`src/rtl/tlb_fetch_queue.sv`:
```
// rtl/tlb_fetch_queue.sv - PC-driven TLB fetch front-end with prefetch FIFO and redirect flush
module tlb_fetch_queue #(
  parameter int AW       = 6,
  parameter int DW       = 16,
  parameter int DEPTH    = 4,
  parameter int PROG_LEN = 38
) (
  input  logic                     Clock,
  input  logic                     Resetn,
  input  logic                     Run,
  input  logic                     Redirect,
  input  logic [AW-1:0]            RedirectAddr,
  output logic [AW-1:0]            TlbAddr,
  input  logic [DW-1:0]            TlbData,
  output logic                     InstrValid,
  output logic [DW-1:0]            Instr,
  output logic [AW-1:0]            InstrAddr,
  input  logic                     InstrReady,
  output logic [$clog2(DEPTH):0]   Count,
  output logic                     Done
);

  localparam int PTRW = $clog2(DEPTH);
  localparam int CW   = PTRW + 1;
  localparam int EW   = AW + DW;
  // PC carries one extra bit so it can sit at PROG_LEN == 2^AW without wrapping
  localparam logic [AW:0]   PROG_END = (AW + 1)'(PROG_LEN);
  localparam logic [CW-1:0] FULL_CNT = CW'(DEPTH);

  logic [AW:0]     pc_q, pc_d;
  logic [PTRW-1:0] wr_ptr_q, wr_ptr_d;
  logic [PTRW-1:0] rd_ptr_q, rd_ptr_d;
  logic [CW-1:0]   count_q, count_d;
  logic [EW-1:0]   mem_q [DEPTH];
  logic [EW-1:0]   mem_d [DEPTH];

  logic pop;
  logic push;

  assign TlbAddr    = pc_q[AW-1:0];
  assign InstrValid = (count_q != '0);
  assign Instr      = mem_q[rd_ptr_q][DW-1:0];
  assign InstrAddr  = mem_q[rd_ptr_q][EW-1:DW];
  assign Count      = count_q;
  assign Done       = (pc_q >= PROG_END) && (count_q == '0);

  // Next-state: redirect flushes and reloads PC; otherwise push/pop the FIFO
  always_comb begin
    pc_d     = pc_q;
    wr_ptr_d = wr_ptr_q;
    rd_ptr_d = rd_ptr_q;
    count_d  = count_q;
    for (int i = 0; i < DEPTH; i++) begin
      mem_d[i] = mem_q[i];
    end

    pop  = InstrValid && InstrReady;
    // A full FIFO still accepts a push when the head leaves in the same cycle
    push = Run && !Redirect && (pc_q < PROG_END) && ((count_q < FULL_CNT) || pop);

    if (Redirect) begin
      // Any same-cycle pop is considered delivered; the flush discards the rest
      pc_d     = {1'b0, RedirectAddr};
      wr_ptr_d = '0;
      rd_ptr_d = '0;
      count_d  = '0;
    end else begin
      if (push) begin
        mem_d[wr_ptr_q] = {pc_q[AW-1:0], TlbData};
        wr_ptr_d        = wr_ptr_q + PTRW'(1);
        pc_d            = pc_q + (AW + 1)'(1);
      end
      if (pop) begin
        rd_ptr_d = rd_ptr_q + PTRW'(1);
      end
      if (push && !pop) begin
        count_d = count_q + CW'(1);
      end else if (pop && !push) begin
        count_d = count_q - CW'(1);
      end
    end
  end

  // State registers; reset clears storage so the stale head reads as zero
  always_ff @(posedge Clock or negedge Resetn) begin
    if (!Resetn) begin
      pc_q     <= '0;
      wr_ptr_q <= '0;
      rd_ptr_q <= '0;
      count_q  <= '0;
      for (int i = 0; i < DEPTH; i++) begin
        mem_q[i] <= '0;
      end
    end else begin
      pc_q     <= pc_d;
      wr_ptr_q <= wr_ptr_d;
      rd_ptr_q <= rd_ptr_d;
      count_q  <= count_d;
      for (int i = 0; i < DEPTH; i++) begin
        mem_q[i] <= mem_d[i];
      end
    end
  end

endmodule

```
`config.mk`:
```
export PLATFORM = asap7
export DESIGN_NAME = tlb_fetch_queue
export DESIGN_NICKNAME = d
export VERILOG_FILES = /design/src/rtl/tlb_fetch_queue.sv
export SDC_FILE = /design/constraint.sdc
export NUM_CORES = 1
export LEC_CHECK = 0
export ABC_AREA = 0
export BUFFER_PORTS_ARGS = -buffer_cell BUFx2_ASAP7_75t_R
export CAP_MARGIN = 20
export CORE_ASPECT_RATIO = 2
export CORE_MARGIN = 1.2
export CORE_UTILIZATION = 55
export CORNER = BC
export CTS_CLUSTER_DIAMETER = 5
export DETAILED_ROUTE_END_ITERATION = 6
export PLACE_DENSITY = 0.82
export SYNTH_ARGS = -nofsm -noshare
export SYNTH_HDL_FRONTEND = slang
export SYNTH_SLANG_ARGS = --single-unit
```
`constraint.sdc`:
```
# times in ps, capacitances in fF
create_clock -name Clock -period 440 [get_ports Clock]
set_input_delay 66 -clock Clock [delete_from_list [all_inputs] [get_ports Clock]]
set_output_delay 66 -clock Clock [all_outputs]
set_load 2 [all_outputs]
```
Word-level counts from Yosys, hierarchy flattened --
Index checks and enable logic that the tools add are counted.
Storage, ports and cells: register bits after elaboration 102, output and inout bits 33, logic and storage cells 55
Operators by class: muxes and demuxes 15, reduce and logical (&&, ||, !) cells 18, $lt $le $gt $ge 6, add/subtract/negate cells 5, bitwise logic cells 3
Operators by type and width (count):
- bitwise mux 88 bit | 1
- 2-to-1 mux 22 bit | 3
- binary-select mux 22 bit (select 2 bit) | 1
- demux 22 bit (select 2 bit) | 1
- 2-to-1 mux 7 bit | 2
- 2-to-1 mux 3 bit | 3
- logical AND 1 bit | 8
- 2-to-1 mux 2 bit | 4
- adder 7 x 1 -> 7 bit, second input constant | 1
- greater-or-equal comparator 7 x 6 -> 1 bit, second input constant | 1
- < comparator 7 x 6 -> 1 bit, second input constant | 1
- greater-or-equal comparator 3 bit, second input constant | 2
- inverter 2 -> 3 bit | 2
- nonzero test 3 bit | 2
- adder 2 x 1 -> 2 bit, second input constant | 2
- nonzero test 2 bit | 2
- adder 3 x 1 -> 3 bit, second input constant | 1
- zero test 1 bit | 3
- zero test 3 bit | 1
- < comparator 3 x 1 -> 1 bit, second input constant | 1
- < comparator 3 bit, second input constant | 1
- subtractor 3 x 1 -> 3 bit, second input constant | 1
- AND reduction 2 bit | 1
- logical OR 1 bit | 1
- inverter 1 bit | 1

Logic depth before layout (Yosys ltp) --
Gate-level depths: netlist of run 1.
depth after elaboration 9, gate-level depth with buffers 7, depth with buffers taken out 4

Worst setup path after synthesis of run 1 --
OpenSTA, ideal clock, no wires.
path type reg-to-output, start point register rd_ptr_q[1], end point output Instr[0], path slack 229.5 ps, data required time 374.0 ps, cell stages (with the launch flop) 6, data arrival time 144.5 ps, path through DFFASRHQNx1 -> BUFx2 -> BUFx2 -> BUFx2 -> AO21x1 -> AO21x1
Between the ends: word-level cells in the longest chain between the ends 4
Ends and longest elaborated chain:
- start: declaration | RTL line 32 | logic [PTRW-1:0] rd_ptr_q, rd_ptr_d;
- start signal: assignment | RTL line 97 | rd_ptr_q <= rd_ptr_d;
- inverter 2 -> 3 bit (implied by the code) | RTL line 42 | assign Instr = mem_q[rd_ptr_q][DW-1:0];
- binary-select mux 22 bit (select 2 bit) | RTL line 42
- 2-to-1 mux 22 bit (2 in a row)
- end: declaration | RTL line 16 | output logic [DW-1:0] Instr,
No other way between the ends. The select of a mux whose other input is x is not followed.

Worst setup path after layout of run 1 --
start point register rd_ptr_q[1], end point output Instr[3]
Same word-level chain as after synthesis.

==> results_dict.tcl, run 1 <==
set metrics [dict create \
    outcome "finished clean" \
    yosysMostFrequentCell "DFFASRHQNx1" \
    ios 60 \
    syn2layout_area_growth_pct 11.0 \
    max_stage_delay_ps 101 \
    grt_pass1_vias 5766 \
    drt-initial-drc-count 244 \
    dieArea_sq_um 223 \
    internal-power_uw 583 \
    detail_route.wl_per_cell_um 2.09 \
    cts_tree "built" \
    rsz0062_at_grt "no" \
    ys_top_cells_by_area "DFFASRHQNx1, AND4x1, AO21x1, INVx1, BUFx2" \
    worstPathMaxFanout 38 \
    synth_area_per_cell_sq_um 0.135 \
    period_minus_slack_ps 340 \
    yosys_warnings 1 \
    synth_ff_type "DFFASRHQNx1" \
    cts_buffer_depth 2 \
    worstSkewPairLatency_ps 51 \
    slowest_stage "DFFASRHQNx1" \
    fin_crit_sh 0.773 \
    diodes 0 \
    seqPwrFrac 0.450 \
    rows 64 \
    num_vias 6167 \
    drcViolationCount 0 \
    syn-cell-area_sq_um 84.6 \
    power.leakage_uw 0.0438 \
    routed_wl_um 1820 \
    postRouteAntennaNets 0 \
    place_inst 854 \
    finClkSkew_ps 4.24 \
    cts_sinks 102 \
    fmax_mhz 2940 \
    root_buffer "BUFx4" \
    ys_types 30 \
    dr.pass1.iters 4 \
    routed_via_density 7.09 \
    syn_inst 626 \
    start_util 0.563 \
    fillers 809 \
    cts_setup_buffers 0 \
    hold_buffers 0 \
    setup-violations-final 0 \
    core_area_sq_um 150 \
    numPortBuffers 59 \
    synthTopCellsByCount "DFFASRHQNx1, INVx1, AND4x1" \
    post-route-util 0.625 \
    setup_tns_ps 0 \
    powerDensity_nw_per_um2 9900 \
    globalplace.congestion 0.555 \
    dieHeight_um 19.9 \
    max-vdd-ir-drop_v 0.00264 \
    pwr-share-clk 0.217 \
    post_cts_resized 0 \
    critPathKind "register to output port" \
    die_w_um 11.2 \
    drive_gt1_frac 0.220 \
    startpoint_type "register" \
    grt_max_degree 68 \
    seq_area_sq_um 38.7 \
    synth_seq_cells 102 \
    worst-endpoint-arrival_ps 274 \
    dpl.hpwl_um 1200 \
    worst_setup_path_end_kind "output port" \
    switching_share 0.373 \
    cp_cell_sequence "BUFx6f > NAND2x1 > OA211x2 > AO21x1 > BUFx2" \
    async_flop_share 1.00 \
    clk_pin_slew_ps 23 \
    pwr-share-comb 0.333 \
    globalRouteOverflowTotal 0 \
    worst_ep_required_time_ps 374 \
    ys_seq_area_frac 0.457 \
    switching_power_uw 347 \
    grt_usage 0.101 \
    numCtsBuffers 9 \
    hold_violations 0 \
    drv_slew 0 \
    layout.nets 764 \
    drv_cap 0 \
    hold_path_class "input pin to register" \
    ctsHtreeMaxLevel 3 \
    relSlewSlack 0.225 \
    multi_input_area_sq_um 35.9 \
    grt_pass1_wl_um 2910 \
    yosysTopAreaCellShare 0.457 \
    finalNonFillerCells 870 \
    tightest_slew_ps 248 \
    synth_largest_area_cell "DFFASRHQNx1" \
]
==> power by group through the flow <==
stage / registers [uW] / logic [uW] / clock network [uW]
6_report: 419 / 310 / 201
5_1_grt: 423 / 325 / 212
4_1_cts: 419 / 309 / 203
3_5_place_dp: 428 / 308 / 0
3_3_place_gp: 425 / 303 / 0
2_1_floorplan: 415 / 261 / 0
==> stage by stage <==
stage	area [sq um]	hold WS, ps	power [uW]	setup WS (ps)
detailed placement	92.0	39.3	736	144
floorplan	89.0	38.1	677	229
CTS	93.9	27.3	930	103
global route	93.9	25.7	960	92.6
finish	93.9	28.6	930	100
global placement	92.0	39.1	728	148
==> cell families after synthesis <==
family,share of synthesized area
AND/OR/NAND/NOR,0.210
AO/OA/AOI/OAI,0.213
buffers and inverters,0.118
flip-flops,0.457
XOR/XNOR,0.00190
other,0.000517
==> final cells by class <==
type | count | area share
clock buffers | 10 | 0.0116
flip-flops and latches | 102 | 0.412
inverters | 93 | 0.0433
repair buffers | 66 | 0.0548
multi-input cells | 363 | 0.382
clock inverters | 6 | 0.00901
well taps | 128 | 0.0398
tie cells | 102 | 0.0475
==> state kept, by name, indices dropped and copies added (netlist names) <==
| signal | cells |
|---|---|
| Count | 3 |
| pc_q | 7 |
| mem_q | 88 |
| wr_ptr_q | 2 |
| rd_ptr_q | 2 |
==> final timing paths <==
check	start	end	slack [ps]	cells past startpoint
max	rd_ptr_q[1]	Instr[3]	100	5
max in group asynchronous	Resetn	pc_q[4]	302	2
max reg2reg	pc_q[1]	mem_q[79]	141	5
min	RedirectAddr[1]	pc_q[1]	29	3
min in group asynchronous	Resetn	mem_q[25]	48	1
min reg2reg	mem_q[17]	mem_q[17]	39	1
==> routing by layer <==
metal,routed length (um),vias up,part of all wire,GRT usage
M7,0,-,0,0
M6,0,0,0,0
M5,53,0,0.029,0.0258
M4,188,61,0.10,0.0202
M3,1050,508,0.58,0.242
M2,522,3327,0.29,0.199
M1,-,2271,-,-
==> critical path, delay by kind of cell (launching register included) <==
kind	cells	cell delay, ps
buffers and inverters	2	57
DFF	1	101
and+or+nand+nor	1	9
AOI/OAI and AO/OA	2	42
==> cell usage in the layout, fill, tap and decap left out, types with 6 or more instances in the layout <==
| cell type | Yosys | layout |
|---|---|---|
| AO21x1 | 85 | 85 |
| NAND2x1 | 25 | 25 |
| AOI21x1 | 24 | 24 |
| AND2x2 | 11 | 11 |
| OA211x2 | 29 | 29 |
| AND3x1 | 6 | 6 |
| OR3x1 | 8 | 8 |
| AND4x1 | 90 | 90 |
| AO21x2 | 28 | 28 |
| BUFx4 | 0 | 9 |
| BUFx2 | 50 | 59 |
| NOR2x1 | 31 | 31 |
| DFFASRHQNx1 | 102 | 102 |
| TIEHIx1 | 1 | 102 |
| INVx1 | 93 | 93 |
(Power assumes the default switching activity.)
==> run 2: changes to the inputs <==
==> config.mk (replaced) <==
export PLATFORM = asap7
export DESIGN_NAME = tlb_fetch_queue
export DESIGN_NICKNAME = d
export VERILOG_FILES = /design/src/rtl/tlb_fetch_queue.sv
export SDC_FILE = /design/constraint.sdc
export NUM_CORES = 1
export LEC_CHECK = 0
export ABC_AREA = 1
export BUFFER_PORTS_ARGS = -buffer_cell BUFx2_ASAP7_75t_R
export CAP_MARGIN = 20
export CORE_ASPECT_RATIO = 2
export CORE_MARGIN = 1.2
export CORE_UTILIZATION = 54
export CORNER = BC
export CTS_CLUSTER_DIAMETER = 5
export DETAILED_ROUTE_END_ITERATION = 6
export PLACE_DENSITY = 0.84
export SYNTH_ARGS = -nofsm -noshare
export SYNTH_HDL_FRONTEND = slang
export SYNTH_SLANG_ARGS = --single-unit
==> constraint.sdc (replaced) <==
# times in ps, capacitances in fF
create_clock -name Clock -period 300 [get_ports Clock]
set_input_delay 45 -clock Clock [delete_from_list [all_inputs] [get_ports Clock]]
set_output_delay 45 -clock Clock [all_outputs]
set_load 2 [all_outputs]
==> run 2 against run 1 <==
Compared with the run above:
- synthesized cell count is 17% lower
- die area is 5.3% lower
- critical endpoint is now Instr[12]
- cell count is 8.7% lower
- combinational power grew to 3.5 times the previous value
- utilization is 1.0 points higher
- largest power group is now combinational logic
- critical path depth stayed put
- area after synthesis is 8.0% lower
- non-clock buffer count is 7 higher
- largest cell class unchanged
- total power grew to 2.5 times the previous value
- first-iteration DRC count is 31% lower
- sequential cell count stayed put
- global-route usage is 1.3 points lower
==> results_dict.tcl, run 2 <==
set metrics [dict create \
    outcome "finished clean" \
    diodes 0 \
    root_buffer "BUFx4" \
    period_minus_slack_ps 276 \
    relSlewSlack 0.576 \
    num_vias 5066 \
    postRouteAntennaNets 0 \
    hold_violations 0 \
    detail_route.wl_per_cell_um 1.88 \
    hold_path_class "input pin to async pin" \
    setup_tns_ps 0 \
    cts_buffer_depth 2 \
    globalRouteOverflowTotal 0 \
    power_uw 2330 \
    synth_fa_ha_area_frac 0 \
    tightest_slew_ps 136 \
    clk_pin_slew_ps 24 \
    final_cell_mix "AO21x1, DFFASRHQNx1, TIEHIx1" \
    worst_setup_path_end_kind "output port" \
    grt_pass1_wl_um 2460 \
    max-vdd-ir-drop_v 0.00740 \
    syn-cell-area_sq_um 77.8 \
    dr.pass1.iters 3 \
    synth_comb_area_leader "compound AO/OA/AOI/OAI gates" \
    synth_ff_type "DFFASRHQNx1" \
    drv_cap 0 \
    routed_via_density 6.38 \
    synth_seq_cells 102 \
    regMostFlops "mem_q" \
    dieArea_sq_um 211 \
    dieHeight_um 19.4 \
    fmax_mhz 3630 \
    slowest_stage "INVx1" \
    drv_slew 0 \
    die_w_um 10.9 \
    post_cts_resized 0 \
    worstSkewPairLatency_ps 50 \
    grt_max_degree 46 \
    ys_types 31 \
    ys_top_cells_by_area "DFFASRHQNx1, AO21x1, NOR2x1, AO21x2, NAND2x1" \
    yosys_warnings 1 \
    synth_area_per_cell_sq_um 0.151 \
    ctsHtreeMaxLevel 3 \
    cts_setup_buffers 0 \
    core_area_sq_um 141 \
    worstPathMaxFanout 23 \
    cp_cell_sequence "INVx1 > AO21x1 > AO21x1 > NAND2x1 > BUFx2" \
    max_stage_delay_ps 51 \
    worst-endpoint-arrival_ps 231 \
    grt_usage 0.0883 \
    drive_gt1_frac 0.242 \
    rows 62 \
    globalplace.congestion 0.562 \
    ys_seq_area_frac 0.497 \
    fin_crit_sh 0.919 \
    fillers 737 \
    cts_sinks 102 \
    cts_tree "built" \
    synthTopCellsByCount "AO21x1, DFFASRHQNx1, NOR2x1" \
    syn2layout_area_growth_pct 15.1 \
    async_flop_share 1.00 \
    startpoint_type "register" \
    routed_wl_um 1490 \
    reg2reg_depth 9 \
    synth_xor_xnor_area_share 0.00618 \
    start_util 0.552 \
    power.leakage_uw 0.0420 \
    yosysTopAreaCellShare 0.497 \
    hold_buffers 0 \
    crit_family "buffers and inverters" \
    numCtsBuffers 9 \
    cp_common_cell "AO21x1" \
    rsz0062_at_grt "no" \
    finClkSkew_ps 3.65 \
    synth_largest_area_cell "DFFASRHQNx1" \
    drt-initial-drc-count 168 \
    powerDensity_nw_per_um2 26000 \
    setup-violations-final 0 \
    numPortBuffers 59 \
    path_depth 5 \
    synthSimpleGateAreaFrac 0.184 \
    syn_inst 517 \
    grt_pass1_vias 5031 \
    worst_ep_required_time_ps 255 \
    largest_reg_flops 88 \
    dpl.hpwl_um 1030 \
    layout_commonest_cell "AO21x1" \
    layout.nets 692 \
    critPathKind "register to output port" \
    synth-compound-area-share 0.244 \
    ios 60 \
    path_buf_inv 2 \
    yosysMostFrequentCell "AO21x1" \
    drcViolationCount 0 \
]
## run 2: changes by cell type in the layout (fill, tap and decap cells not counted), sizes merged, moves of 5 or more
cell | before | now
NOR2 | 31 | 107
AND4 | 90 | 0
AO21 | 113 | 183
OR3 | 11 | 0
AOI21 | 24 | 1
AND2 | 11 | 5
OA211 | 29 | 0
OR4 | 6 | 0
OAI21 | 3 | 8
INV | 98 | 23
BUF | 76 | 84
NAND2 | 25 | 33
## run 2: worst register-to-register path: cells and delay by family (launching register included)
kind / cells / stage delay (ps)
flops: 1 / 55
compound gates: 2 / 29
simple gates: 6 / 125
buf+inv: 1 / 32
## run 2: final cells by class
cell class	instances	area, sq um	share of cell area
clock buffer	11	1.33	0.0148
clock inverter	5	0.685	0.00765
inverter	19	1.02	0.0114
multi-input combinational	358	33.9	0.378
sequential	102	38.7	0.432
tap	124	3.62	0.0404
tie	102	4.46	0.0498
timing repair buffer	73	5.93	0.0663
## run 2: cell families after synthesis
kind of cell	after synthesis
buf+inv	56
other cells	1
compound gates	201
flops	102
simple gates	154
xor+xnor	3
## run 2: final timing paths
| check | startpoint | endpoint | slack (ps) |
|---|---|---|---|
| setup / recovery | rd_ptr_q[1] | Instr[12] | 24 |
| hold / removal | Resetn | mem_q[28] | 3 |
| setup reg to reg | pc_q[1] | mem_q[71] | 47 |
| hold reg to reg | wr_ptr_q[0] | wr_ptr_q[0] | 47 |
| max in group asynchronous | Resetn | pc_q[2] | 218 |
| min in group Clock | RedirectAddr[5] | pc_q[5] | 6 |
## run 2: report_power, final
part           switching, uW  internal [uW]
clock network            183            123
logic                    500            567
registers                162            791
## run 2: metal layers
layer,wire [um],share of wire,track usage
M4,128,0.086,0.0181
M2,469,0.31,0.176
M3,847,0.57,0.208
M6,0,0,0
M7,0,0,0
M5,45,0.030,0.0239
## run 2: through the flow
step,utilization,instances,worst slack [ps],instance area [sq um],hold WS (ps)
floorplan,-,618,88.0,82.3,28.1
global placement,0.621,778,45.8,87.6,45.7
detailed placement,0.621,778,43.9,87.6,46.8
CTS,0.635,794,25.6,89.6,4.97
global route,0.635,794,15.7,89.6,1.14
finish,0.635,794,24.2,89.6,2.98
==> run 3: changes to the inputs <==
--- a/config.mk
+++ b/config.mk
@@ -6,15 +6,16 @@
 export NUM_CORES = 1
 export LEC_CHECK = 0
 export ABC_AREA = 1
-export BUFFER_PORTS_ARGS = -buffer_cell BUFx2_ASAP7_75t_R
 export CAP_MARGIN = 20
 export CORE_ASPECT_RATIO = 2
 export CORE_MARGIN = 1.2
-export CORE_UTILIZATION = 54
+export CORE_UTILIZATION = 55
 export CORNER = BC
+export CTS_BUF_LIST = BUFx8_ASAP7_75t_R
 export CTS_CLUSTER_DIAMETER = 5
 export DETAILED_ROUTE_END_ITERATION = 6
-export PLACE_DENSITY = 0.84
+export DONT_BUFFER_PORTS = 1
+export PLACE_DENSITY = 0.82
 export SYNTH_ARGS = -nofsm -noshare
 export SYNTH_HDL_FRONTEND = slang
 export SYNTH_SLANG_ARGS = --single-unit
==> run 3 against run 2 <==
Compared with the run above:
- combinational power down 12%
- largest cell class unchanged
- critical path depth unchanged
- clock power up 11%
- register-to-register slack worse by 7 ps
- cell count down 8.1%
- die area down 1.5%
- wire length down 1.5%
- total power down 3.8%
==> results_dict.tcl, run 3 (synthesized netlist as in run 2, its figures left out) <==
set metrics [dict create \
    setup_tns_ps 0 \
    reg2reg_setup_slack_ps 40 \
    globalRouteOverflowTotal 0 \
    dieHeight_um 19.2 \
    rsz0062_at_grt "no" \
    final_cell_mix "AO21x1, DFFASRHQNx1, TIEHIx1" \
    grt_pass1_vias 4621 \
    switching_share 0.362 \
    cts_buffer_depth 2 \
    globalplace.congestion 0.536 \
    finClkSkew_ps 2.80 \
    num_vias 4856 \
    relSlewSlack 0.504 \
    hold_depth 1 \
    routed_via_density 6.65 \
    path_buf_inv 2 \
    cts_tree "built" \
    worst_setup_path_end_kind "output port" \
    tightest_slew_ps 159 \
    grt_pass1_wl_um 2360 \
    power.leakage_uw 0.0394 \
    internal-power_uw 1430 \
    drv_slew 0 \
    ctsHtreeMaxLevel 3 \
    powerDensity_nw_per_um2 26300 \
    grt_max_degree 103 \
    crit_start "rd_ptr_q[0]" \
    grt_usage 0.0892 \
    seqPwrFrac 0.429 \
    setup-violations-final 0 \
    route.m3.wl_um 827 \
    worstSkewPairLatency_ps 42 \
    slowest_stage "DFFASRHQNx1" \
    drv_cap 0 \
    dr.max_layer_used "M5" \
    syn2layout_area_growth_pct 9.23 \
    drcViolationCount 0 \
    period_minus_slack_ps 268 \
    start_util 0.565 \
    cts_sinks 102 \
    diodes 0 \
    cp_cell_sequence "INVx1 > BUFx6f > AO21x1 > AO21x1 > NAND2x1" \
    drt-initial-drc-count 105 \
    layout.nets 630 \
    dieArea_sq_um 208 \
    dpl.hpwl_um 1010 \
    cp_common_cell "AO21x1" \
    rows 61 \
    critPathKind "register to output port" \
    startpoint_type "register" \
    core_area_sq_um 138 \
    hold_path_class "input pin to register" \
    clk_pin_slew_ps 17 \
    hold_violations 0 \
    ios 60 \
    worst_ep_required_time_ps 255 \
    largest_reg_flops 88 \
    hp-start "TlbData[2]" \
    pwr-share-comb 0.419 \
    switching_power_uw 809 \
    finalNonFillerCells 730 \
    regMostFlops "mem_q" \
    numCtsBuffers 9 \
    r2r_start "pc_q[1]" \
    place_inst 712 \
    fin_crit_sh 0.892 \
    layout_commonest_cell "AO21x1" \
    max_stage_delay_ps 43 \
    die_w_um 10.8 \
    dr_wl_m4_um 151 \
    worst-endpoint-arrival_ps 223 \
    crit_family "buffers and inverters" \
    outcome "finished clean" \
    r2r-end "mem_q[83]" \
    dr.pass1.iters 4 \
    detail_route.wl_per_cell_um 2.01 \
    reg2reg_depth 9 \
    fmax_mhz 3740 \
    postRouteAntennaNets 0 \
    min_to "mem_q[24]" \
    wl_m2_um 438 \
    cts_setup_buffers 0 \
    worstPathMaxFanout 30 \
    max-vdd-ir-drop_v 0.00640 \
    routed_wl_um 1470 \
    numPortBuffers 0 \
    root_buffer "BUFx8" \
    pwr-share-clk 0.152 \
    drive_gt1_frac 0.161 \
]
==> run 3: stage by stage <==
stage | setup WS (ps) | cell area, sq um | utilization | hold WS, ps | total power, uW
final | 32.3 | 85.0 | 0.617 | 1.53 | 2240
after detailed placement | 52.9 | 82.6 | 0.599 | 35.9 | 1900
after CTS | 36.2 | 85.0 | 0.617 | 2.20 | 2240
after global placement | 59.8 | 82.6 | 0.599 | 36.0 | 1880
after global routing | 25.0 | 85.0 | 0.617 | 0.642 | 2310
after floorplan | 88.0 | 82.3 | - | 28.1 | 1820
==> run 3: power by group through the flow <==
| stage | registers [uW] | clock network, uW | logic [uW] |
|---|---|---|---|
| floorplan | 943 | 0 | 877 |
| global placement | 964 | 0 | 917 |
| detailed placement | 968 | 0 | 929 |
| CTS | 957 | 340 | 943 |
| global route | 971 | 355 | 985 |
| finish | 959 | 340 | 938 |
==> run 3: timing repair <==
action,in CTS,in global routing
endpoints found under the hold margin,103,0
endpoints found under the setup margin,0,0
hold buffers,2,0
==> run 3: area by class of cell <==
type                    count  area, sq um
repair buffers             11         1.27
clock inverters             6        0.452
multi-input cells         358         33.9
clock buffers              10         1.75
well taps                 122         3.56
fillers                   694         52.8
flip-flops and latches    102         38.7
inverters                  19         1.02
tie cells                 102         4.46
==> run 3: metal layers <==
| metal | GRT usage | vias up |
|---|---|---|
| M7 | 0 | - |
| M6 | 0 | 0 |
| M5 | 0.0243 | 0 |
| M4 | 0.0281 | 40 |
| M3 | 0.204 | 327 |
| M2 | 0.176 | 2706 |
| M1 | - | 1783 |
==> run 3: worst max-delay path by stage <==
stage                         endpoint  slack, ps  cells after the start
after floorplan              mem_q[68]         88                      9
after global placement       mem_q[72]         60                      9
after detailed placement     mem_q[78]         53                      9
after CTS                 InstrAddr[4]         36                      5
after global routing      InstrAddr[4]         25                      5
final                     InstrAddr[4]         32                      5
==> run 3: worst register-to-register path, stage by stage, from the launching register on <==
cell and delay (ps):
DFFASRHQNx1 53, NOR2x1 15, OAI21x1 16, NAND2x1 20, NOR2x2 21, NAND2x2 21
NOR2x2 30, BUFx6f 31, NOR2x1 27, AO21x1 13
